--- config.mk ---
export PLATFORM = asap7
export DESIGN_NAME = rns_sub_pipe
export DESIGN_NICKNAME = d
export VERILOG_FILES = /design/src/rtl/rns_sub_pipe.sv
export SDC_FILE = /design/constraint.sdc
export NUM_CORES = 1
export LEC_CHECK = 0
export BUFFER_PORTS_ARGS = -buffer_cell BUFx4_ASAP7_75t_R
export CORE_UTILIZATION = 52
export CORNER = TC
export DETAILED_ROUTE_END_ITERATION = 10
export PLACE_DENSITY_LB_ADDON = 0.3
export RECOVER_POWER = 25
export REMOVE_ABC_BUFFERS = 1
export SYNTH_ARGS = -nofsm -noshare
export SYNTH_HDL_FRONTEND = slang
export SYNTH_SLANG_ARGS = --single-unit
--- constraint.sdc ---
# times in ps, capacitances in fF
create_clock -name clk -period 240 [get_ports clk]
set_input_delay 12 -clock clk [delete_from_list [all_inputs] [get_ports clk]]
set_output_delay 12 -clock clk [all_outputs]
set_load 2 [all_outputs]
--- src/rtl/rns_sub_pipe.sv ---
// Pipelined RNS modular subtractor: NCH channels of (x - y) mod m_i with
// runtime moduli, valid/ready flow control and per-channel range errors.
module rns_sub_pipe #(
  parameter int unsigned      NCH      = 3,
  parameter int unsigned      W        = 3,
  parameter logic [NCH*W-1:0] MOD_INIT = {3'd3, 3'd5, 3'd7}
) (
  input  logic               clk,
  input  logic               rst,
  input  logic               mod_load,
  input  logic [NCH*W-1:0]   mod_in,
  output logic               busy,
  input  logic               in_valid,
  output logic               in_ready,
  input  logic               in_swap,
  input  logic [NCH*W-1:0]   in_a,
  input  logic [NCH*W-1:0]   in_b,
  output logic               out_valid,
  input  logic               out_ready,
  output logic [NCH*W-1:0]   out_res,
  output logic [NCH-1:0]     out_err
);

  logic [NCH*W-1:0] mods;
  logic             s1_valid;
  logic [W:0]       s1_d [NCH];
  logic [NCH-1:0]   s1_err;

  logic             s2_adv;
  logic             accept;
  logic             mod_we;

  logic [W-1:0]     x     [NCH];
  logic [W-1:0]     y     [NCH];
  logic [W-1:0]     m     [NCH];
  logic [W:0]       d_nxt [NCH];
  logic [W-1:0]     wrap  [NCH];
  logic [NCH-1:0]   err_nxt;
  logic [NCH*W-1:0] res_nxt;

  assign s2_adv   = !out_valid || out_ready;
  assign in_ready = !s1_valid || s2_adv;
  assign accept   = in_valid && in_ready;
  assign busy     = s1_valid || out_valid;
  // Moduli may only change with an empty pipe, so both stages can read mods directly.
  assign mod_we   = mod_load && !busy && !accept;

  always_comb begin
    err_nxt = '0;
    res_nxt = '0;
    for (int unsigned i = 0; i < NCH; i++) begin
      m[i]     = mods[i*W +: W];
      x[i]     = in_swap ? in_b[i*W +: W] : in_a[i*W +: W];
      y[i]     = in_swap ? in_a[i*W +: W] : in_b[i*W +: W];
      d_nxt[i] = {1'b0, x[i]} - {1'b0, y[i]};
      err_nxt[i] = (x[i] >= m[i]) || (y[i] >= m[i]) || (m[i] < W'(2));
      // On borrow the low W bits hold x-y+2^W; adding m and truncating yields x-y+m.
      wrap[i]  = s1_d[i][W-1:0] + m[i];
      res_nxt[i*W +: W] = s1_err[i] ? '0 : (s1_d[i][W] ? wrap[i] : s1_d[i][W-1:0]);
    end
  end

  always_ff @(posedge clk) begin
    if (rst) begin
      mods      <= MOD_INIT;
      s1_valid  <= 1'b0;
      s1_d      <= '{default: '0};
      s1_err    <= '0;
      out_valid <= 1'b0;
      out_res   <= '0;
      out_err   <= '0;
    end else begin
      if (mod_we)
        mods <= mod_in;
      if (accept) begin
        s1_d   <= d_nxt;
        s1_err <= err_nxt;
      end
      if (in_ready)
        s1_valid <= accept;
      if (s2_adv) begin
        out_valid <= s1_valid;
        out_res   <= res_nxt;
        out_err   <= s1_err;
      end
    end
  end

endmodule

==> flow_summary_export.csv, run 1 <==
group,metric,value,unit
critical_path,timing.critical_path.from_type,"flop",
synthesis,ys_async_sr_fraction,0,%
floorplan,pin_count,48,
floorplan,placement_rows,31,
floorplan,horizontal_die_dimension,10.54,um
timing,final_hold_violating_endpoints,0,
critical_path,cp_data_arrival_time,292,ps
cells_and_area,layoutNonFillerInstCount,459,
pwr,power.leakage,41.80,nW
timing,finClkSkew,5.536,ps
critical_path,worst-endpoint-required,283,ps
critical_path,timing.critical_path.to_type,"flop",
critical_path,worstPathBufferInverterCount,0,
grt,m2_usage,17.34,%
grt,global_route_wire_length_before_repair,1.130,mm
clock_tree,cts_num_sinks,38,
placed_design,placement.io_buffers,47,
clock_tree,clk_root_buffer_cell,"BUFx2",
routing,ant_nets,0,
cells_and_area,num_antenna_cells,0,
placed_design,preCtsSetupSlack,-17.52,ps
routing,detailroute.via_count,2860,
timing,min_period,248.8,ps
timing,max_freq,4.019,GHz
status,status,"finished, violations left",
synthesis,synth.yosys.warnings,1,
critical_path,cpMostUsedCell,"OR2x2",
placed_design,dpl.cell_count,436,
grt,overall_fraction_of_global_route_tracks_in_use,7.641,%
clock_tree,tritoncts,"done",
grt,grt_start_max_net_pins,27,
clock_tree,cts_made_buffers,5,
routing,drt_first_iter_violations,72,
clock_tree,clock_latency,54,ps
clock_tree,cts.clk_slew.worst_paths,36,ps
routing,via_per_inst,6.231,
grt,grt.overflow.total,0,
grt,m3_usage,14.49,%
pwr,powerDensity,11240,nW/um^2
floorplan,fp.coreArea,70.96,um^2
critical_path,path_delay_family,"simple AND/OR/NAND/NOR gates",
worst_hold_path,hold_class,"primary input to flop",
synthesis,yosys.area.top_type_share,29.20,%
flow_run,cap_viol_max_count,0,
status,violated_checks,"negative setup slack",
synthesis,synth_area_leader_cell,"DFFHQNx1",
critical_path,worstPathCellList,"OR2x2, FAx1, XOR2x2, OR2x2, XNOR2x2, OAI22x1, AND2x2",
pwr,vdd_drop_max,3549,uV
critical_path,crit_fanout,3,
critical_path,cp_slowest_cell,"DFFHQNx1",
timing,min_period_over_period,103.7,%
timing,postLayoutSetupSlackWorst,-8.793,ps
floorplan,die_y_extent,10.54,um
routing,postRouteWirelength,689,um
timing,finalMaxSlewViolations,0,
grt,number_of_global_route_vias_before_repair,2654,
synthesis,mean_instance_size_in_the_synthesized_netlist,0.1197,um^2
cells_and_area,layout.filler_cells,377,
cells_and_area,layout-drive-gt1-share,49.37,%
placed_design,hpwlAfterDp,565.7,um
critical_path,worstSetupPathType,"flop to flop",
timing,max_slew_margin,76.07,%
placed_design,globalplace.congestion,0.5173,
synthesis,synth_cell_type_count,30,
clock_tree,cts_buffer_depth,2,
grt,global_route.usage.m4,2.446,%
routing,route.detailed.drc,0,
cells_and_area,nets,433,
synthesis,yosys_register_bits,38,
clock_tree,cts_htree_levels,2,
synthesis,yosys-top-cells-area,"DFFHQNx1, AO21x1, NAND2x1, OA211x2, INVx1",
floorplan,design.die.area,111.2,um^2
synthesis,synth.yosys.seq_area_share,29.20,%
timing,unrepaired_setup_endpoints_after_global_routing,"yes",
routing,drt_first_pass_iters,4,
floorplan,start_util,53.48,%
routing,post_drt_wl_per_cell,1.501,um
synthesis,syn-cell-area,37.95,um^2
critical_path,max_stage_delay,65,ps
timing,timing_worst_slew_pin_value,76.58,ps
cells_and_area,area.growth.synth_to_final,25.05,%
synthesis,ys.flop_type,"DFFHQNx1",
synthesis,netlist_instances,317,
grt,grt-busiest-layer,"M2",
timing,setup_viol,4,
[cell type report]
| cell class | instances | area (um^2) | share of cell area [%] |
|---|---|---|---|
| multi-input combinational | 212 | 23.02 | 48.51 |
| sequential | 38 | 11.08 | 23.35 |
| timing repair buffer | 88 | 8.325 | 17.54 |
| inverter | 51 | 2.274 | 4.793 |
| tap | 62 | 1.808 | 3.810 |
| clock buffer | 7 | 0.8748 | 1.843 |
| clock inverter | 1 | 0.07290 | 0.1536 |
[layer usage]
layer	wire length [um]	vias up
M1	-	1210
M2	280	1489
M3	321	136
M4	63	25
M5	24	0
M6	0	0
M7	0	-
[state kept, by name, summed over array words and instances (netlist names)]
| register | flops |
|---|---|
| s1_d | 12 |
| out_err | 3 |
| s1_err | 3 |
| s1_valid | 1 |
| mods | 9 |
| out_res | 9 |
| out_valid | 1 |
[layout by cell type (no fill, tap or decap), types with 4 or more instances in the layout]
| cell | n |
|---|---|
| AND2x2 | 14 |
| AO21x1 | 31 |
| INVx1 | 49 |
| OR3x1 | 9 |
| AND3x1 | 4 |
| OAI22x1 | 6 |
| DFFHQNx1 | 38 |
| OR2x2 | 16 |
| XOR2x2 | 8 |
| BUFx3 | 27 |
| AOI21x1 | 5 |
| OA211x2 | 23 |
| OA21x2 | 15 |
| NOR2x1 | 8 |
| XNOR2x2 | 10 |
| MAJx2 | 7 |
| BUFx2 | 18 |
| NAND2x1 | 31 |
| OR4x1 | 5 |
| FAx1 | 4 |
| BUFx4 | 47 |
[path summary, 6_finish.rpt]
kind	cells after the start	slack [ps]	startpoint	end
worst max-delay path	7	-9	mods[6]	out_res[8]
worst min-delay path	4	5	out_ready	out_res[6]
worst max register to register	7	-9	mods[6]	out_res[8]
worst min register to register	1	61	s1_err[2]	s1_err[2]
[cells in the mapped netlist (6+ instances only)]
cell      instances
MAJx2             7
OA21x2           15
NAND2x1          31
AO21x1           31
XOR2x2            8
INVx1            50
OAI22x1           6
BUFx2            11
OA211x2          23
DFFHQNx1         38
OR2x2            16
XNOR2x2          10
NOR2x1            8
OR3x1             9
AND2x2           14
[worst register-to-register path, stage by stage, from the launching register on]
cell,delay (ps)
DFFHQNx1,65
OR2x2,32
FAx1,22
XOR2x2,33
OR2x2,23
XNOR2x2,28
OAI22x1,14
AND2x2,22
[where the power goes]
part	switching [mW]	total [mW]	internal, mW	leakage [nW]
logic	0.0766	0.183	0.107	32.1
clock network	0.0633	0.131	0.0682	1.20
registers	0.0121	0.218	0.206	8.50
[cells by family (layout without fill, tap and decap cells)]
group	count (synthesis)	after routing	share of synthesized area [%]
and+or+nand+nor	90	90	21.24
AOI/OAI and AO/OA	93	93	27.24
buffers and inverters	67	147	10.14
xor gates and xnor gates	18	18	7.607
adders and majority gates	11	11	4.572
DFF	38	38	29.20
[repair_timing]
item / 4_1_cts / 5_1_grt
pin swaps: 8 / 4
setup endpoints to repair: 4 / 6
hold buffers: 4 / 7
resized for setup: 0 / 1
gates cloned: 0 / 0
hold endpoints to repair: 6 / 7
setup buffers: 1 / 3
[through the flow]
step | power (mW) | utilization, % | setup TNS, ps | area, um^2 | hold slack (ps)
final | 0.5333 | 66.88 | -17.92 | 47.46 | 5.320
after global routing | 0.5477 | 66.88 | -46.38 | 47.46 | 2.974
after CTS | 0.5313 | 65.79 | -19.79 | 46.69 | 1.123
after detailed placement | 0.4056 | 63.92 | -54.66 | 45.36 | 50.61
after global placement | 0.4036 | 63.92 | -34.12 | 45.36 | 49.73
after floorplan | 0.3491 | - | -881.9 | 36.36 | 6.709
Power figures use the tool's default switching activity.
==> inputs of run 2 (changes only) <==
--- a/config.mk
+++ b/config.mk
@@ -6,4 +6,5 @@
 export NUM_CORES = 1
 export LEC_CHECK = 0
+export ABC_AREA = 1
 export BUFFER_PORTS_ARGS = -buffer_cell BUFx4_ASAP7_75t_R
 export CORE_UTILIZATION = 52
==> constraint.sdc (replaced) <==
# times in ps, capacitances in fF
create_clock -name clk -period 240 [get_ports clk]
set_input_delay 48 -clock clk [delete_from_list [all_inputs] [get_ports clk]]
set_output_delay 48 -clock clk [all_outputs]
set_load 2 [all_outputs]
==> run 2 against run 1 <==
  * The flow now finishes without violations
  * Via count up 2.9%
  * Critical path depth fell by 3
  * Total power is 4.2% lower
  * First-iteration DRC count down 47%
  * Die area grew 5.7%
  * Synthesized area up 7.1%
  * Flip-flop and latch count is the same
  * Cell count rose by 8.1%
  * Largest cell class unchanged
  * Largest power group unchanged
==> flow_summary_export.csv, run 2 <==
group,metric,value,unit
status,status,"finished clean",
timing,final_hold_violating_endpoints,0,
synthesis,synth_cell_type_count,30,
timing,timing_worst_slew_pin_value,92.74,ps
critical_path,setup.worst_path.start,"out_valid",
timing,min_period,234.8,ps
worst_hold_path,min-delay-start,"rst",
pwr,pwr-share-comb,39.1,%
cells_and_area,multi_input_comb_area,25.53,um^2
critical_path,cp_slowest_cell,"DFFHQNx1",
critical_path,timing.critical_path.from_type,"flop",
worst_hold_path,hold_class,"primary input to flop",
synthesis,yosys_register_bits,38,
grt,global_route_wire_length_before_repair,1.226,mm
floorplan,placement_rows,32,
clock_tree,cts_num_sinks,38,
synthesis,yosys-top-cells-area,"DFFHQNx1, NAND2x1, AOI21x1, NOR2x1, OAI21x1",
placed_design,globalplace.congestion,0.5239,
routing,via_per_inst,5.935,
synthesis,synth_top_cells_by_count,"NAND2x1, INVx1, DFFHQNx1, NOR2x1, AOI21x1",
pwr,powerDensity,10250,nW/um^2
synthesis,ys.flop_type,"DFFHQNx1",
pwr,power.leakage,41.31,nW
floorplan,horizontal_die_dimension,10.84,um
pwr,clock_network_fraction_of_design_power,17.8,%
critical_path,worstSetupPathType,"flop to output pin",
placed_design,dpl.cell_count,484,
timing,finClkSkew,3.657,ps
timing,hold_ws,18.01,ps
timing,max_freq,4.259,GHz
clock_tree,cts.clk_slew.worst_paths,36,ps
routing,drt_first_iter_violations,38,
routing,detailroute.via_count,2944,
cells_and_area,layout.filler_cells,447,
critical_path,worstPathCellList,"NOR2x2, AND2x4, INVx3, BUFx6f",
clock_tree,cts_made_buffers,5,
timing,max_slew_margin,71.02,%
synthesis,syn-cell-area,40.65,um^2
cells_and_area,nets,469,
grt,number_of_global_route_vias_before_repair,2826,
floorplan,fp.coreArea,76.05,um^2
pwr,sequentialPowerShare,43.2,%
timing,min_period_over_period,97.82,%
synthesis,ys_async_sr_fraction,0,%
timing,finalMaxSlewViolations,0,
grt,grt-busiest-layer,"M2",
pwr,finalPower,0.5109,mW
clock_tree,clock_latency,52,ps
pwr,total_switching_power,0.1748,mW
routing,postRouteWirelength,713,um
flow_run,cap_viol_max_count,0,
critical_path,timing.critical_path.to_type,"output pin",
synthesis,yosys.area.top_type_share,27.26,%
grt,grt_start_max_net_pins,24,
grt,overall_fraction_of_global_route_tracks_in_use,7.627,%
critical_path,max_stage_delay,68,ps
grt,grt.overflow.total,0,
cells_and_area,final_cell_mix,"NAND2x1, INVx1, BUFx4, NOR2x1, DFFHQNx1",
synthesis,synth.yosys.seq_area_share,27.26,%
cells_and_area,regMostFlops,"s1_d",
clock_tree,clk_root_buffer_cell,"BUFx2",
clock_tree,tritoncts,"done",
pwr,internal_power,0.3360,mW
routing,ant_nets,0,
placed_design,preCtsSetupSlack,-22.69,ps
synthesis,synth.yosys.warnings,1,
grt,m2_usage,18.44,%
cells_and_area,layout-drive-gt1-share,33.56,%
routing,post_drt_wl_per_cell,1.438,um
timing,unrepaired_setup_endpoints_after_global_routing,"yes",
routing,drt_first_pass_iters,2,
pwr,vdd_drop_max,2901,uV
routing,route.detailed.drc,0,
floorplan,pin_count,48,
timing,postLayoutSetupSlackWorst,5.223,ps
cells_and_area,area.growth.synth_to_final,22.63,%
grt,global_route.usage.m4,1.805,%
placed_design,placement.io_buffers,47,
pwr,power_switching_share,34.22,%
synthesis,netlist_instances,354,
synthesis,mean_instance_size_in_the_synthesized_netlist,0.1148,um^2
critical_path,cp_data_arrival_time,187,ps
timing,setup_viol,0,
cells_and_area,layoutNonFillerInstCount,496,
cells_and_area,layout.cells.most_common,"NAND2x1",
floorplan,die_y_extent,10.84,um
floorplan,design.die.area,117.5,um^2
cells_and_area,largest_registers,"s1_d: 12 flops, mods: 9 flops, out_res: 9 flops",
cells_and_area,num_antenna_cells,0,
clock_tree,cts_buffer_depth,2,
cells_and_area,largest_reg_flops,12,
critical_path,worst-endpoint-required,192,ps
synthesis,synth_most_common_cell,"NAND2x1",
critical_path,crit_fanout,2,
grt,m3_usage,14.56,%
critical_path,rr_startpoint,"out_valid",
clock_tree,cts_htree_levels,2,
synthesis,synth_area_leader_cell,"DFFHQNx1",
cells_and_area,seq_area,11.08,um^2
floorplan,start_util,53.45,%
placed_design,hpwlAfterDp,579.9,um
run 2: metrics by stage:
stage                     setup TNS [ps]  util [%]  instance area, um^2
final                                  0     65.55                49.85
after global routing              -3.139     65.55                49.85
after CTS                              0     65.30                49.66
after detailed placement          -130.5     64.01                48.68
after global placement            -102.8     64.01                48.68
after floorplan                   -22.94         -                39.02
run 2: worst max-delay path, delay by kind of cell, from the launching register on:
kind / cells / cell delay, ps
flip-flops: 1 / 68
AND/OR/NAND/NOR: 2 / 43
buffers and inverters: 2 / 23
run 2: power groups by stage:
stage	Clock [mW]	Sequential, mW	Combinational, mW
after floorplan	0	0.229	0.136
after detailed placement	0	0.229	0.198
after CTS	0.0914	0.220	0.200
after global placement	0	0.228	0.196
after global routing	0.0970	0.222	0.210
final	0.0909	0.220	0.200
run 2: area by class of cell:
cell class              instances  share of cell area [%]
well taps                      64                   3.744
clock inverters                 1                  0.1462
flip-flops and latches         38                   22.23
inverters                      57                   5.235
multi-input cells             246                   51.21
clock buffers                   6                  0.9652
repair buffers                 84                   16.47
run 2: kinds of logic (layout without fill, tap and decap cells):
family                     after synthesis  count (layout)  synth area share (%)
AOI/OAI and AO/OA                       96              97                 25.82
xor gates and xnor gates                12              12                 4.770
adders and majority gates                4               4                 2.009
buffers and inverters                   71             148                 10.29
DFF                                     38              38                 27.26
and+or+nand+nor                        133             133                 29.84
run 2: repair_timing:
action | in CTS | in global routing
setup endpoints to repair | 16 | 17
setup buffers | 4 | 0
pin swaps | 2 | 2
resized for setup | 2 | 6
gates cloned | 0 | 1
hold buffers | 0 | 0
run 2: worst paths after layout:
| check | end | slack, ps | cells after the start |
|---|---|---|---|
| max | in_ready | 5 | 4 |
| min reg2reg | s1_err[1] | 65 | 2 |
| min | out_res[7] | 18 | 2 |
| max reg2reg | out_res[3] | 11 | 8 |
run 2: metal layers:
layer / part of all wire (%) / vias up / wire [um]
M1: - / 1267 / -
M2: 43 / 1528 / 307
M3: 47 / 123 / 333
M4: 6.9 / 26 / 49
M5: 3.2 / 0 / 23
M6: 0 / 0 / 0
M7: 0 / - / 0
==> inputs of run 3 (changes only) <==
- ABC_AREA: 1 -> unset
==> run 3 against run 2 <==
  * The flow now finishes with violations (negative setup slack)
  * First-iteration DRC count grew 53%
  * Worst hold slack improved by 5.9 ps
  * Utilization up 1.1 points
  * Via count shrank 2.0%
  * Fmax down 6.2%
  * Non-clock buffer count did not move
  * Die area fell by 5.4%
  * Critical path type is now flop to flop
  * Clock-buffer cell count did not move
  * Routed wire length shrank 1.7%
  * Cell area is 5.1% lower
  * Cell count fell by 8.3%
==> flow_summary_export.csv, run 3 (synthesized netlist as in run 1, its figures left out) <==
group,metric,value,unit
routing,ant_nets,0,
placed_design,globalplace.congestion,0.5155,
clock_tree,tritoncts,"done",
cells_and_area,largest_registers,"s1_d: 12 flops, mods: 9 flops, out_res: 9 flops",
critical_path,cpMostUsedCell,"OR2x2",
pwr,powerDensity,10540,nW/um^2
routing,route.detailed.drc,0,
worst_hold_path,hold_class,"primary input to flop",
placed_design,hpwlAfterDp,582.9,um
timing,final_hold_violating_endpoints,0,
timing,timing_worst_slew_pin_value,67.40,ps
pwr,power.leakage,42.00,nW
floorplan,design.die.area,111.2,um^2
clock_tree,cts_htree_levels,2,
routing,m3_length,333,um
cells_and_area,area.growth.synth_to_final,24.59,%
cells_and_area,layout.cells.most_common,"INVx1",
placed_design,dpl_cell_area,46.00,um^2
flow_run,cap_viol_max_count,0,
timing,finClkSkew,4.806,ps
grt,global_route_wire_length_before_repair,1.147,mm
cells_and_area,layout.filler_cells,394,
critical_path,timing.critical_path.to_type,"flop",
pwr,vdd_drop_max,3028,uV
critical_path,cp_data_arrival_time,293,ps
timing,max_freq,3.995,GHz
timing,min_period_over_period,104.3,%
critical_path,worstSetupPathType,"flop to flop",
cells_and_area,num_antenna_cells,0,
routing,drt_first_iter_violations,58,
timing,max_slew_margin,78.94,%
floorplan,placement_rows,31,
timing,hold_ws,23.92,ps
grt,number_of_global_route_vias_before_repair,2728,
floorplan,pin_count,48,
cells_and_area,final_cell_mix,"INVx1, BUFx4, DFFHQNx1, AO21x1",
routing,drt_first_pass_iters,4,
clock_tree,cts_num_sinks,38,
cells_and_area,regMostFlops,"s1_d",
grt,grt.overflow.total,0,
grt,overall_fraction_of_global_route_tracks_in_use,7.860,%
status,status,"finished, violations left",
clock_tree,cts_buffer_depth,2,
cells_and_area,layout-drive-gt1-share,49.11,%
clock_tree,cts.clk_slew.worst_paths,37,ps
routing,top_layer_used,"M5",
clock_tree,clock_latency,54,ps
critical_path,crit_fanout,3,
grt,grt_start_max_net_pins,27,
timing,setup_viol,5,
status,violated_checks,"negative setup slack",
floorplan,horizontal_die_dimension,10.54,um
floorplan,die_y_extent,10.54,um
routing,post_drt_wl_per_cell,1.541,um
clock_tree,clk_root_buffer_cell,"BUFx2",
routing,postRouteWirelength,701,um
clock_tree,cts_made_buffers,5,
critical_path,max_stage_delay,67,ps
floorplan,fp.coreArea,70.96,um^2
timing,unrepaired_setup_endpoints_after_global_routing,"yes",
timing,finalMaxSlewViolations,0,
critical_path,worst-endpoint-required,283,ps
critical_path,rr_worst_depth,7,
worst_hold_path,number_of_cells_traversed_by_the_worst_hold_path,3,
clock_tree,hold_buffers,0,
placed_design,placement.io_buffers,47,
floorplan,start_util,53.48,%
routing,detailroute.via_count,2884,
critical_path,cp_slowest_cell,"DFFHQNx1",
cells_and_area,nets,429,
cells_and_area,largest_reg_flops,12,
routing,m4RoutedLength,63,um
timing,min_period,250.3,ps
critical_path,timing.critical_path.from_type,"flop",
timing,postLayoutSetupSlackWorst,-10.31,ps
cells_and_area,final_area,47.28,um^2
routing,wl_m2,280,um
routing,via_per_inst,6.338,
critical_path,worstPathCellList,"OR2x2, FAx1, XOR2x2, OR2x2, XNOR2x2, OAI22x1, AND2x2",
-- run 3: cell types whose count changed in the layout (fill, tap and decap cells not counted), moves of 6 or more --
cell	change
NOR2x1	-30
AOI21x1	-25
NAND2x1	-25
OAI21x1	-20
OA211x2	+14
OR2x2	+13
AO21x1	+8
MAJx2	+7
OA21x2	+7
OR3x1	-7
XNOR2x2	+7
OAI22x1	+6
-- run 3: critical path: cells and delay by family, from the launching register on --
kind            cells  cell delay, ps
simple gates        3              76
xor+xnor            2              60
compound gates      1              13
fa+ha+maj           1              22
flops               1              67
-- run 3: power breakdown --
part / internal (mW) / switching, mW / total, mW / leakage [nW]
sequential: 0.206 / 0.0127 / 0.219 / 8.50
clock: 0.0322 / 0.0636 / 0.0958 / 0.631
combinational: 0.107 / 0.0765 / 0.184 / 32.9
total: 0.346 / 0.153 / 0.498 / 42.0
-- run 3: worst paths after layout --
| check | start | to | slack [ps] |
|---|---|---|---|
| setup / recovery | mods[6] | out_res[8] | -10 |
| hold / removal | in_valid | s1_valid | 24 |
| setup reg to reg | mods[6] | out_res[8] | -10 |
| hold reg to reg | s1_err[2] | s1_err[2] | 60 |
-- run 3: final cells by class --
class | count | area (um^2) | area share, %
Tap cell | 62 | 1.808 | 3.824
Inverter | 51 | 2.260 | 4.780
Sequential cell | 38 | 11.08 | 23.44
Clock inverter | 2 | 0.1458 | 0.3084
Timing Repair Buffer | 84 | 8.413 | 17.79
Multi-Input combinational cell | 212 | 23.09 | 48.84
Clock buffer | 6 | 0.4811 | 1.018
-- run 3: repair_timing --
item                                    in CTS  in global routing
cloned                                       0                  1
resized for setup                            5                  4
setup buffers                                2                  2
endpoints found under the setup margin       5                 11
pin swaps                                   11                 14
-- run 3: layer usage --
layer	vias up	GRT usage (%)
M5	0	2.584
M2	1527	17.31
M4	25	2.373
M6	0	0
M1	1202	-
M7	-	0
M3	130	15.87
-- run 3: per-stage QoR --
step / setup slack [ps] / total power [mW] / setup TNS (ps) / utilization, % / instances
after floorplan: -68.06 / 0.3491 / -881.9 / - / 301
after global placement: -47.31 / 0.4062 / -328.1 / 64.82 / 442
after detailed placement: -51.12 / 0.4089 / -368.9 / 64.82 / 442
after CTS: -9.953 / 0.4976 / -25.85 / 66.20 / 452
after global routing: -16.90 / 0.5131 / -64.09 / 66.63 / 455
final: -10.31 / 0.4985 / -31.56 / 66.63 / 455
